This design was run with a modified .lib file in place of the original IHP SG13G2 PDK's. Gate delays, capacitances and power were changed (see the excerpt below), so these are not the results of the original IHP SG13G2. The PDK's .lef, .gds and wire RC files are unchanged.

[config.mk]
export PLATFORM = ihp-sg13g2
export DESIGN_NAME = univ_shift_reg
export DESIGN_NICKNAME = d
export VERILOG_FILES = /design/src/rtl/univ_shift_reg.sv
export SDC_FILE = /design/constraint.sdc
export NUM_CORES = 1
export LEC_CHECK = 0
export ABC_AREA = 1
export CAP_MARGIN = 20
export CORE_MARGIN = 20
export CORE_UTILIZATION = 32
export CTS_BUF_LIST = sg13g2_buf_16
export CTS_CLUSTER_SIZE = 4
export DETAILED_ROUTE_END_ITERATION = 10
export DONT_BUFFER_PORTS = 1
export LIB_FILES = /design/modified/sg13g2_stdcell_typ_1p20V_25C.lib
export SYNTH_ARGS = -nofsm -noshare
export SYNTH_HDL_FRONTEND = slang
export SYNTH_SLANG_ARGS = --single-unit
[constraint.sdc]
create_clock -name Clk -period 0.8 [get_ports Clk]
set_input_delay 0.08 -clock Clk [delete_from_list [all_inputs] [get_ports Clk]]
set_output_delay 0.08 -clock Clk [all_outputs]
set_load 0.02 [all_outputs]
[src/rtl/univ_shift_reg.sv]
// WIDTH-bit universal register: hold / shift right / shift left / parallel load,
// with a saturating shift counter and Done flag. Define USR_ROTATE_EN to add the Rot input.
module univ_shift_reg #(
    parameter int unsigned           WIDTH     = 8,
    parameter logic [WIDTH-1:0]      RESET_VAL = '0,
    parameter int unsigned           CNTW      = $clog2(WIDTH + 1)
) (
    input  logic             Clk,
    input  logic             R,
    input  logic             En,
    input  logic [1:0]       Mode,
    input  logic [WIDTH-1:0] D,
    input  logic             DSR,
    input  logic             DSL,
`ifdef USR_ROTATE_EN
    input  logic             Rot,
`endif
    output logic [WIDTH-1:0] Q,
    output logic [WIDTH-1:0] Qn,
    output logic             SOR,
    output logic             SOL,
    output logic [CNTW-1:0]  Cnt,
    output logic             Done
);

    localparam logic [1:0] MODE_HOLD  = 2'b00;
    localparam logic [1:0] MODE_SHR   = 2'b01;
    localparam logic [1:0] MODE_SHL   = 2'b10;
    localparam logic [1:0] MODE_LOAD  = 2'b11;
    localparam logic [CNTW-1:0] CNT_FULL = CNTW'(WIDTH);

    logic [WIDTH-1:0] q_nxt;
    logic [CNTW-1:0]  cnt_nxt;
    logic             done_nxt;
    logic             fill_r;
    logic             fill_l;
    logic             shifting;

    // Serial fill bits; rotation recirculates the bit leaving the opposite end.
    always_comb begin
        fill_r = DSR;
        fill_l = DSL;
`ifdef USR_ROTATE_EN
        if (Rot) begin
            fill_r = Q[0];
            fill_l = Q[WIDTH-1];
        end
`endif
    end

    // Next-state logic for data, counter and Done.
    always_comb begin
        q_nxt    = Q;
        cnt_nxt  = Cnt;
        done_nxt = Done;
        shifting = 1'b0;
        if (En) begin
            case (Mode)
                MODE_SHR: begin
                    q_nxt    = {fill_r, Q[WIDTH-1:1]};
                    shifting = 1'b1;
                end
                MODE_SHL: begin
                    q_nxt    = {Q[WIDTH-2:0], fill_l};
                    shifting = 1'b1;
                end
                MODE_LOAD: begin
                    q_nxt    = D;
                    cnt_nxt  = '0;
                    done_nxt = 1'b0;
                end
                MODE_HOLD: ;
                default: ;
            endcase
        end
        // Counter saturates at WIDTH; Done rises on the same edge it gets there.
        if (shifting) begin
            if (Cnt < CNT_FULL) begin
                cnt_nxt = Cnt + CNTW'(1);
            end
            done_nxt = (cnt_nxt == CNT_FULL);
        end
    end

    always_ff @(posedge Clk or negedge R) begin
        if (!R) begin
            Q    <= RESET_VAL;
            Qn   <= ~RESET_VAL;
            Cnt  <= '0;
            Done <= 1'b0;
        end else begin
            Q    <= q_nxt;
            Qn   <= ~q_nxt;
            Cnt  <= cnt_nxt;
            Done <= done_nxt;
        end
    end

    assign SOR = Q[0];
    assign SOL = Q[WIDTH-1];

endmodule

[ihp-sg13g2_excerpts/config.mk]
# Some lines of ihp-sg13g2/config.mk
# The design's config.mk overrides what is set with ?=.
export DONT_USE_CELLS += \
sg13g2_lgcp_1 \
sg13g2_sighold \
sg13g2_slgcp_1 \
sg13g2_dfrbp_2
export MIN_ROUTING_LAYER    ?= Metal2
export MAX_ROUTING_LAYER    ?= Metal5
[ihp-sg13g2_excerpts/tech.lef]
# Some lines of ihp-sg13g2/lef/sg13g2_tech.lef
LAYER Metal2
  TYPE ROUTING ;
  DIRECTION VERTICAL ;
  PITCH 0.48 ;
  WIDTH 0.20 ;
END Metal2
LAYER Metal3
  TYPE ROUTING ;
  DIRECTION HORIZONTAL ;
  PITCH 0.42 ;
  WIDTH 0.20 ;
END Metal3
LAYER Metal4
  TYPE ROUTING ;
  DIRECTION VERTICAL ;
  PITCH 0.48 ;
  WIDTH 0.20 ;
END Metal4
LAYER Metal5
  TYPE ROUTING ;
  DIRECTION HORIZONTAL ;
  PITCH 0.42 ;
  WIDTH 0.20 ;
END Metal5
# Some lines of ihp-sg13g2/lef/sg13g2_stdcell.lef
SITE CoreSite
  CLASS CORE ;
  SIZE 0.48 BY 3.78 ;
END CoreSite
[ihp-sg13g2_excerpts/setRC.tcl]
# Some lines of ihp-sg13g2/setRC.tcl
# kohm/um and pF/um, for estimates until the routed wires are extracted.
set_layer_rc -layer Metal2 -resistance 2.53519E-03 -capacitance 1.69121E-04
set_layer_rc -layer Metal3 -resistance 1.54329E-03 -capacitance 1.82832E-04
set_layer_rc -layer Metal4 -resistance 6.31424E-04 -capacitance 1.66454E-04
set_layer_rc -layer Metal5 -resistance 6.84051E-04 -capacitance 8.57431E-05
set_wire_rc -signal -resistance 2.07259E-03 -capacitance 1.73072E-04
set_wire_rc -clock -resistance 2.48603E-03 -capacitance 1.44812E-04
[ihp-sg13g2_excerpts/modified/cells.lib]
/* modified .lib: these are not the original PDK's values */
/* An excerpt, not the whole library; the values are the modified ones that the flow read. It holds,
   for a selection of cell families, the type with the most instances after synthesis (run 1). It
   also covers part of the worst setup path after synthesis (run 1). Delay tables are given for some
   arcs of that path, cut to the rows and columns near its slews and loads. The other tables are
   samples, cut to their first index points. Everything else is left out. */
/* /design/modified/sg13g2_stdcell_typ_1p20V_25C.lib (modified) */
library (sg13g2_stdcell_typ_1p20V_25C) {
  delay_model : table_lookup;
  capacitive_load_unit (1,pf);
  leakage_power_unit : "1pW";
  time_unit : "1ns";
  voltage_unit : "1V";
  input_threshold_pct_fall : 50;
  input_threshold_pct_rise : 50;
  nom_voltage : 1.2;
  output_threshold_pct_fall : 50;
  output_threshold_pct_rise : 50;
  slew_lower_threshold_pct_fall : 20;
  slew_lower_threshold_pct_rise : 20;
  slew_upper_threshold_pct_fall : 80;
  slew_upper_threshold_pct_rise : 80;
  power_lut_template (POWER_7x7ds1) {
    variable_1 : input_transition_time;
    variable_2 : total_output_net_capacitance;
  }
  lu_table_template (TIMING_DELAY_7x7ds1) {
    variable_1 : input_net_transition;
    variable_2 : total_output_net_capacitance;
  }
  power_lut_template (passive_POWER_7x1ds1) {
    variable_1 : input_transition_time;
  }
  cell (sg13g2_a22oi_1) {
    area : 10.8486;
    cell_leakage_power : 155.529;
    pin (Y) {
      direction : "output";
      function : "!((A1*A2)+(B1*B2))";
      max_capacitance : 0.3;
      timing () {
        related_pin : "A1";
        timing_sense : negative_unate;
        timing_type : combinational;
        cell_rise (TIMING_DELAY_7x7ds1) {
          index_1 ("0.0186, 0.0966, 0.174");
          index_2 ("0.001, 0.0234");
          values ( \
            "0.0367712, 0.126174", \
            "0.055779, 0.148822", \
            "0.0670823, 0.167674" \
          );
        }
      }
    }
    pin (A1) {
      direction : "input";
      capacitance : 0.00356915;
    }
    pin (A2) {
      direction : "input";
      capacitance : 0.00356004;
    }
    pin (B1) {
      direction : "input";
      capacitance : 0.00349355;
    }
    pin (B2) {
      direction : "input";
      capacitance : 0.0034677;
    }
  }
  cell (sg13g2_buf_1) {
    area : 7.2576;
    cell_leakage_power : 98.1821;
    pin (X) {
      direction : "output";
      function : "A";
      max_capacitance : 0.3;
      timing () {
        related_pin : "A";
        timing_sense : positive_unate;
        timing_type : combinational;
        cell_rise (TIMING_DELAY_7x7ds1) {
          index_1 ("0.0186, 0.0966, 0.174");
          index_2 ("0.001, 0.0234");
          values ( \
            "0.0372757, 0.0864863", \
            "0.0622307, 0.111921", \
            "0.077841, 0.128084" \
          );
        }
      }
    }
    pin (A) {
      direction : "input";
      capacitance : 0.00230866;
    }
  }
  cell (sg13g2_dfrbpq_1) {
    area : 48.9888;
    cell_leakage_power : 648.355;
    pin (Q) {
      direction : "output";
      function : "IQ";
      max_capacitance : 0.3;
      timing () {
        related_pin : "CLK";
        timing_sense : non_unate;
        timing_type : rising_edge;
        cell_rise (TIMING_DELAY_7x7ds1) {
          index_1 ("0.0186, 0.0966");
          index_2 ("0.0234, 0.039, 0.0648");
          values ( \
            "0.163951, 0.196005, 0.249189", \
            "0.192179, 0.224319, 0.277238" \
          );
        }
      }
    }
    pin (CLK) {
      direction : "input";
      capacitance : 0.00365598;
      internal_power () {
        rise_power (passive_POWER_7x1ds1) {
          index_1 ("0.0186, 0.0966");
          values ( \
            "0.00994212, 0.00959445" \
          );
        }
      }
    }
    pin (D) {
      direction : "input";
      capacitance : 0.0018739;
    }
    pin (RESET_B) {
      direction : "input";
      capacitance : 0.00671439;
    }
    ff (IQ,IQN) {
      clear : "RESET_B'";
      clocked_on : "CLK";
      next_state : "D";
    }
  }
  cell (sg13g2_inv_1) {
    area : 5.4432;
    cell_leakage_power : 61.1131;
    pin (Y) {
      direction : "output";
      function : "!(A)";
      max_capacitance : 0.3;
      internal_power () {
        related_pin : "A";
        rise_power (POWER_7x7ds1) {
          index_1 ("0.0186, 0.0966, 0.174");
          index_2 ("0.001, 0.0234, 0.039");
          values ( \
            "0.00206498, 0.00265544, 0.00264732", \
            "0.00206437, 0.00232676, 0.00243101", \
            "0.0023139, 0.002251, 0.00231399" \
          );
        }
      }
    }
    pin (A) {
      direction : "input";
      capacitance : 0.00266673;
    }
  }
  cell (sg13g2_inv_2) {
    area : 7.2576;
    pin (Y) {
      direction : "output";
      function : "!(A)";
      max_capacitance : 0.6;
      timing () {
        related_pin : "A";
        timing_sense : negative_unate;
        timing_type : combinational;
        cell_rise (TIMING_DELAY_7x7ds1) {
          index_1 ("0.0186, 0.0966");
          index_2 ("0.001, 0.0468");
          values ( \
            "0.0153783, 0.0724998", \
            "0.0289506, 0.108976" \
          );
        }
      }
    }
    pin (A) {
      direction : "input";
      capacitance : 0.00527764;
    }
  }
  cell (sg13g2_nand2_1) {
    area : 7.2576;
    cell_leakage_power : 104.807;
    pin (Y) {
      direction : "output";
      function : "!(A*B)";
      max_capacitance : 0.3;
      internal_power () {
        related_pin : "B";
        rise_power (POWER_7x7ds1) {
          index_1 ("0.0186, 0.0966");
          index_2 ("0.001, 0.0234, 0.039");
          values ( \
            "0.00249359, 0.0026822, 0.00265065", \
            "0.00229858, 0.00250818, 0.00251482" \
          );
        }
      }
    }
    pin (A) {
      direction : "input";
      capacitance : 0.00259734;
    }
    pin (B) {
      direction : "input";
      capacitance : 0.00268031;
    }
  }
  cell (sg13g2_nand2_2) {
    area : 10.8864;
    pin (Y) {
      direction : "output";
      function : "!(A*B)";
      max_capacitance : 0.6;
      timing () {
        related_pin : "A";
        timing_sense : negative_unate;
        timing_type : combinational;
        cell_fall (TIMING_DELAY_7x7ds1) {
          index_1 ("0.0186, 0.0966, 0.174");
          index_2 ("0.001, 0.0468, 0.078");
          values ( \
            "0.0144347, 0.0668132, 0.101392", \
            "0.0253054, 0.0883402, 0.123339", \
            "0.0314389, 0.107038, 0.144185" \
          );
        }
      }
    }
    pin (A) {
      direction : "input";
      capacitance : 0.00503246;
    }
    pin (B) {
      direction : "input";
      capacitance : 0.00514182;
    }
  }
  cell (sg13g2_nor2_2) {
    area : 10.8864;
    cell_leakage_power : 180.788;
    pin (Y) {
      direction : "output";
      function : "!(A+B)";
      max_capacitance : 0.3;
      timing () {
        related_pin : "B";
        timing_sense : negative_unate;
        timing_type : combinational;
        cell_fall (TIMING_DELAY_7x7ds1) {
          index_1 ("0.0186, 0.0966, 0.174");
          index_2 ("0.001, 0.0234");
          values ( \
            "0.0102737, 0.0247574", \
            "0.0200893, 0.0452659", \
            "0.0252625, 0.0586893" \
          );
        }
      }
    }
    pin (A) {
      direction : "input";
      capacitance : 0.00667382;
    }
    pin (B) {
      direction : "input";
      capacitance : 0.00644497;
    }
  }
  cell (sg13g2_o21ai_1) {
    area : 9.072;
    cell_leakage_power : 187.427;
    pin (Y) {
      direction : "output";
      function : "!((A1+A2)*B1)";
      max_capacitance : 0.3;
      timing () {
        related_pin : "A1";
        timing_sense : negative_unate;
        timing_type : combinational;
        cell_rise (TIMING_DELAY_7x7ds1) {
          index_1 ("0.0186, 0.0966");
          index_2 ("0.001, 0.0234");
          values ( \
            "0.0461206, 0.154303", \
            "0.0657903, 0.176662" \
          );
        }
      }
    }
    pin (A1) {
      direction : "input";
      capacitance : 0.00293325;
    }
    pin (A2) {
      direction : "input";
      capacitance : 0.00290632;
    }
    pin (B1) {
      direction : "input";
      capacitance : 0.00279238;
    }
  }
}
# results with the modified .lib
* Cells and area after synthesis (run 1), for the excerpt's cell types
Instances and area:
- nand2_1 | count 46, area 333.8 um^2
- dfrbpq_1 | count 21, area 1028.8 um^2
- inv_1 | count 21, area 114.3 um^2
- o21ai_1 | count 11, area 99.8 um^2
- nand2_2 | count 7, area 76.2 um^2
- nor2_2 | count 5, area 54.4 um^2
- inv_2 | count 3, area 21.8 um^2
- a22oi_1 | count 2, area 21.7 um^2
- buf_1 | count 2, area 14.5 um^2
- types not in the excerpt (4) | count 14, area 141.5 um^2
- total | count 132, area 1906.9 um^2

* Slew, load and delay along the worst setup path after synthesis (run 1)
OpenSTA, ideal clock, no wires.
Start of the path: kind register -> register, launch clock arrival 0.0000 ns
Arc by arc:
- dfrbpq_1 | arc CLK->Q, edges rise->rise, input transition 0.0000 ns, load 0.0364 pF, arc delay 0.1840 ns
- inv_1 | arc A->Y, edges rise->fall, input transition 0.1150 ns, load 0.0106 pF, arc delay 0.0672 ns
- nand2_1 | arc A->Y, edges fall->rise, input transition 0.0481 ns, load 0.0048 pF, arc delay 0.0224 ns
- nand2_1 | arc B->Y, edges rise->fall, input transition 0.0229 ns, load 0.0050 pF, arc delay 0.0275 ns
- nand2_2 | arc A->Y, edges fall->rise, input transition 0.0219 ns, load 0.0054 pF, arc delay 0.0144 ns
- nand2_2 | arc B->Y, edges rise->fall, input transition 0.0133 ns, load 0.0086 pF, arc delay 0.0252 ns
- inv_2 | arc A->Y, edges fall->rise, input transition 0.0198 ns, load 0.0066 pF, arc delay 0.0226 ns
- nor2_2 | arc B->Y, edges rise->fall, input transition 0.0183 ns, load 0.0050 pF, arc delay 0.0128 ns
- nand2_2 | arc A->Y, edges fall->rise, input transition 0.0098 ns, load 0.0051 pF, arc delay 0.0125 ns
- nand2_2 | arc A->Y, edges rise->fall, input transition 0.0115 ns, load 0.0019 pF, arc delay 0.0144 ns
End of the path: arrival 0.4030 ns, required time 0.7156 ns, setup slack 0.3127 ns

# results with the modified .lib
==> results of run 1 <==
metrics by stage:
stage / util, % / setup WS (ns) / cells / hold WS, ns / power, uW
2_1_floorplan: - / 0.3127 / 132 / 0.1518 / 1961
3_3_place_gp: 33.88 / 0.2873 / 129 / 0.1542 / 2035
3_5_place_dp: 33.88 / 0.2189 / 129 / 0.1615 / 2059
4_1_cts: 38.29 / 0.2163 / 137 / 0.05187 / 3413
5_1_grt: 38.29 / 0.1722 / 137 / 0.04718 / 3511
6_report: 38.29 / 0.2254 / 137 / 0.05275 / 3380
synthesized netlist by cell type:
cell and number:
a21oi_1 2, a22oi_1 2, buf_1 2, buf_8 1
dfrbpq_1 21, inv_1 21, inv_2 3, nand2_1 46
nand2_2 7, nand2b_1 1, nand3_1 10, nor2_2 5
o21ai_1 11
kinds of logic (layout without fill, tap and decap cells):
| family | after synthesis | in the layout | synth area share (%) |
|---|---|---|---|
| compound gates | 15 | 15 | 7.323 |
| simple gates | 69 | 69 | 29.59 |
| flops | 21 | 21 | 53.95 |
| buf+inv | 27 | 32 | 9.135 |
critical path, cell delays in order, from the launching register on:
cell and delay, ns:
dfrbpq_1 0.19, inv_1 0.09, nand2_1 0.04, nand2b_1 0.05
nand2_1 0.02, nand2_1 0.04, nor2_2 0.03, nand2_2 0.02
nand2_2 0.01
registers in the layout, indices dropped and copies added, names as in the netlist:
name,cells
Cnt,4
Done,1
Q,8
Qn,8
worst paths after layout:
| check | startpoint | to | slack, ns | depth (start not counted) |
|---|---|---|---|---|
| worst min-delay path | R | Done | 0.05 | 0 |
| worst max register to register | Cnt[3] | Done | 0.23 | 8 |
| max in group asynchronous | R | Qn[0] | 0.73 | 0 |
| worst max-delay path | Cnt[3] | Done | 0.23 | 8 |
| worst min register to register | Done | Done | 0.23 | 2 |
| min in group Clk | En | Q[0] | 0.05 | 2 |
cell type report:
type	instances	area, um^2
Clock buffer	5	226.8
Clock inverter	3	16.33
Fill cell	361	3404
Inverter	24	136.1
Multi-Input combinational cell	84	704.0
Sequential cell	21	1029
metal layers:
metal	global-route usage (%)	vias up	wire length, um
Metal1	-	429	-
Metal2	9.604	358	1888
Metal3	7.219	21	1921
Metal4	0.1033	0	107
Metal5	0	-	0
power by group through the flow:
stage	Sequential (uW)	Clock (uW)	Combinational [uW]
after floorplan	1630	0	335
after global placement	1680	0	357
after detailed placement	1680	0	380
after CTS	1670	1360	381
after global routing	1690	1400	422
final	1670	1340	378
==> reports/results.ini, run 1 <==
[outcome]
status=finished clean

[floorplanning]
io-pin-count=38
die_h_um=117.2
core-area_um2=5516
initial_core_util_pct=34.57
dieArea_um2=13730
nWellTaps=0
row_count=19
dieWidth_um=117.2

[pwr]
p_leak_uw=0.2343
power_switching_uw=766.4
p_seq_share_pct=49.3
comb_power_share_pct=11.2
p_int_uw=2614
p_per_area_nw_per_um2=1601
max-vdd-ir-drop_v=0.007358
switching_share_pct=22.67
clkPwrFrac_pct=39.5

[placed_design]
hpwlAfterDp_um=3171
placed_area_um2=1869
port_buffers=0
gp_congestion=0.5142

[synth]
synth.yosys.seq_area_share_pct=53.95
syn-num-nets=147
ys_warn_count=1
synth_top_area_share_pct=53.95
synthCells=132
synthDistinctLibCells=13
ys_ff_latch=21
synth_area_per_cell_um2=14.45
synth_area_leader_cell=dfrbpq_1
synth_area_leaders=dfrbpq_1 54%, nand2_1 18%, inv_1 6.0%, o21ai_1 5.2%, nand3_1 4.8%
syn_area_um2=1907

[sta]
fmax_mhz=1740
post-route-min-period_ns=0.5746
finalSetupTns_ns=0
hold_viol_final=0
rsz0062_at_grt=false
finalMaxSlewViolations=0
finalCritPeriodShare_pct=71.82
worst_pin_slew_ns=0.1624
drv_fanout=0
max_slew_margin_pct=93.52
setup_violations=0
finalClockSkew_ns=0.002515

[grt]
grt.overflow.total=0
grt_max_degree=22
grtUsageTotal_pct=4.159
grt_pass1_vias=822
antenna_found_initial=0
grt_first_pass_wirelength_um=5932

[drt]
vias=808
viasPerCell=5.898
dr.pass1.iters=4
drtIter0Drc=39
drc=0
wirelength_um=3916
wl_per_cell_um=28.58
final_antenna_net_count=0

[clock_tree]
cts_setup_buffers=0
cts_tree=built
cts_max_level=2
ctsHoldBuffers=0
path_clk_slew_ns=0.02
clockBufferDepth=2
post_cts_resized=0
cts-root-buf=buf_16
cts_made_buffers=5
clock-sinks=21
clkLatencyLatePin_ns=0.10

[cells_and_area]
final_cell_area_um2=2112
antenna_cells=0
final_common_cell=nand2_1
synthToLayoutAreaGrowth_pct=10.75
finalNetCount=151
drive_gt1_share_pct=14.60
layout_common_cells=46 x nand2_1, 24 x inv_1, 21 x dfrbpq_1

[setup_path]
crit_path_end_kind=flip-flop
cp.arrival_ns=0.59
critPathRequiredTime_ns=0.82
crit_fanout=6
critPathKind=reg2reg
critPathLaunchType=flip-flop

[job]
cap_violations=0

[hold_path]
hold_path.class=in2async

(Power assumes the default switching activity.)
==> run 2: changes to the inputs <==
ABC_AREA = 0   (was 1)
# results with the modified .lib
==> run 2 against run 1 <==
Synthesized area rose by 3.1%; worst hold slack got worse by 0.018 ns; core utilization fell by 3.6 points; non-clock buffer count rose by 3; wire length fell by 7.0%; synthesized cell count fell by 22%; count of clock-buffer cells in the layout did not move; sequential cell count did not move; via count fell by 5.1%; clock power barely moved; first-iteration DRC count fell by 10%; critical path type unchanged; largest cell class unchanged.
==> reports/results.ini, run 2 <==
[setup_path]
r2r_slack_ns=0.21  ; -0.02 ns
r2r_cells=4  ; -4
critPathKind=reg2reg
cp.arrival_ns=0.61  ; +0.02 ns
critPathLaunchType=flip-flop
crit_path_end_kind=flip-flop
crit_fanout=4  ; -2
critPathRequiredTime_ns=0.82  ; about the same

[sta]
fin_ws_ns=0.2084  ; -0.01707 ns
fin_hold_ws_ns=0.03430  ; -0.01845 ns
worst_pin_slew_ns=0.1807  ; +0.01829 ns
hold_viol_final=0  ; unchanged
finalClockSkew_ns=0.001844  ; -0.0006705 ns
drv_fanout=0  ; unchanged
max_slew_margin_pct=92.79  ; -0.73 points
rsz0062_at_grt=false
finalSetupTns_ns=0  ; unchanged
finalCritPeriodShare_pct=73.95  ; +2.1 points
finalMaxSlewViolations=0  ; unchanged
setup_violations=0  ; unchanged
post-route-min-period_ns=0.5916  ; +0.01707 ns
fmax_mhz=1690  ; -2.9%

[drt]
dr.pass1.iters=4  ; unchanged
wl_metal3_um=1518  ; -21%
drtIter0Drc=35  ; -10%
drc=0  ; unchanged
vias=767  ; -5.1%
metal2_length_um=2042  ; +8.2%
viasPerCell=7.236  ; +23%
wirelength_um=3643  ; -7.0%
wl_per_cell_um=34.37  ; +20%
final_antenna_net_count=0  ; unchanged
dr_wl_metal4_um=82  ; -23%

[clock_tree]
post_cts_resized=0  ; unchanged
cts_made_buffers=5  ; unchanged
cts_max_level=2  ; unchanged
path_clk_slew_ns=0.02  ; about the same
ctsHoldBuffers=0  ; unchanged
cts-root-buf=buf_16
clkLatencyLatePin_ns=0.10  ; about the same
clockBufferDepth=2  ; unchanged
cts_setup_buffers=0  ; unchanged
clock-sinks=21  ; unchanged
cts_tree=built

[pwr]
total_power_uw=3688  ; +9.1%
max-vdd-ir-drop_v=0.005633  ; -23%
p_per_area_nw_per_um2=1799  ; +12%
p_leak_uw=0.2662  ; +14%

[floorplanning]
initial_core_util_pct=33.25  ; -1.3 points
dieWidth_um=118.4  ; +1.0%
die_h_um=118.4  ; +1.0%
core-area_um2=5915  ; +7.2%
io-pin-count=38  ; unchanged
nWellTaps=0  ; unchanged
row_count=20  ; +1
dieArea_um2=14020  ; +2.1%

[synth]
synth_top_area_share_pct=52.32  ; -1.6 points
syn_area_um2=1967  ; +3.1%
synth_area_leader_cell=dfrbpq_1
syn-num-nets=118  ; -20%
synthCells=103  ; -22%
synth.yosys.seq_area_share_pct=52.32  ; -1.6 points
yosysMostFrequentCell=dfrbpq_1
ys_ff_latch=21  ; unchanged
synth-main-ff-cell=dfrbpq_1
synth_area_leaders=dfrbpq_1 52%, a22oi_1 9.9%, o21ai_1 5.1%, buf_16 4.6%, mux2_2 4.1%
synth_area_per_cell_um2=19.10  ; +32%
synthTopCellsByCount=21 x dfrbpq_1, 18 x a22oi_1, 11 x inv_1, 11 x o21ai_1, 7 x a21oi_1
synthDistinctLibCells=23  ; +10
ys_warn_count=1  ; unchanged

[grt]
grt_pass1_vias=765  ; -6.9%
antenna_found_initial=0  ; unchanged
grt_first_pass_wirelength_um=5680  ; -4.2%
grt_max_degree=22  ; unchanged
grtUsageTotal_pct=3.839  ; -0.32 points
grt.overflow.total=0  ; unchanged

[cells_and_area]
reg_top3=Q x8, Qn x8, Cnt x4
final_util_pct=34.66  ; -3.6 points
finalNetCount=120  ; -21%
layout_common_cells=21 x dfrbpq_1, 18 x a22oi_1, 14 x inv_1
synthToLayoutAreaGrowth_pct=4.243
antenna_cells=0  ; unchanged
drive_gt1_share_pct=11.32  ; -3.3 points
num-fill-cells=377  ; +4.4%
final_common_cell=dfrbpq_1

[job]
cap_violations=0  ; unchanged

[placed_design]
hpwlAfterDp_um=2805  ; -12%
pre_cts_slack_ns=0.1980  ; -0.02094 ns
gp_congestion=0.5061  ; -1.6%
port_buffers=0  ; unchanged

[hold_path]
hold_path.class=in2reg
hold_path_depth=1

[outcome]
status=finished clean

==> run 2: cells by family (layout without fill, tap and decap cells) <==
kind of cell    after synthesis  after routing  synth area share [%]
buf+inv                      20             23                 13.20
mux                           8              8                 7.752
compound gates               37             37                 18.88
simple gates                 17             17                 7.844
flops                        21             21                 52.32
==> run 2: metal layers <==
layer	vias to the layer above	track usage, %	part of all wire, %
Metal1	386	-	-
Metal2	367	10.62	56
Metal3	14	5.401	42
Metal4	0	0.03425	2.3
Metal5	-	0	0
==> run 2: cell type report <==
| cell class | count | area, um^2 | share of cell area (%) |
|---|---|---|---|
| clock buffers | 5 | 226.8 | 11.06 |
| clock inverters | 3 | 16.33 | 0.7965 |
| inverters | 12 | 78.02 | 3.805 |
| multi-input cells | 62 | 678.6 | 33.10 |
| flip-flops and latches | 21 | 1029 | 50.18 |
| repair buffers | 3 | 21.77 | 1.062 |
==> run 2: power by group <==
group / internal (uW) / switching (uW) / total, uW
Combinational: 198 / 232 / 430
Clock: 972 / 378 / 1350
Sequential: 1600 / 311 / 1910
Total: 2770 / 921 / 3690
==> run 2: per-stage QoR <==
stage,std cells,area (um^2)
final,106,2050
after global routing,106,2050
after CTS,106,2050
after detailed placement,98,1807
after global placement,98,1807
after floorplan,103,1967
==> run 2: critical path, stage by stage (launching register included) <==
cell and delay, ns:
dfrbpq_1 0.20, inv_1 0.08, or4_1 0.14, a22oi_1 0.05, nand2b_1 0.03
==> run 2: path summary, 6_finish.rpt <==
check                      endpoint   start
min in group asynchronous      Q[0]       R
min reg2reg                    Done    Done
min                          Cnt[1]      En
max                            Done  Cnt[3]
max in group asynchronous     Qn[5]       R
max reg2reg                    Done  Cnt[3]
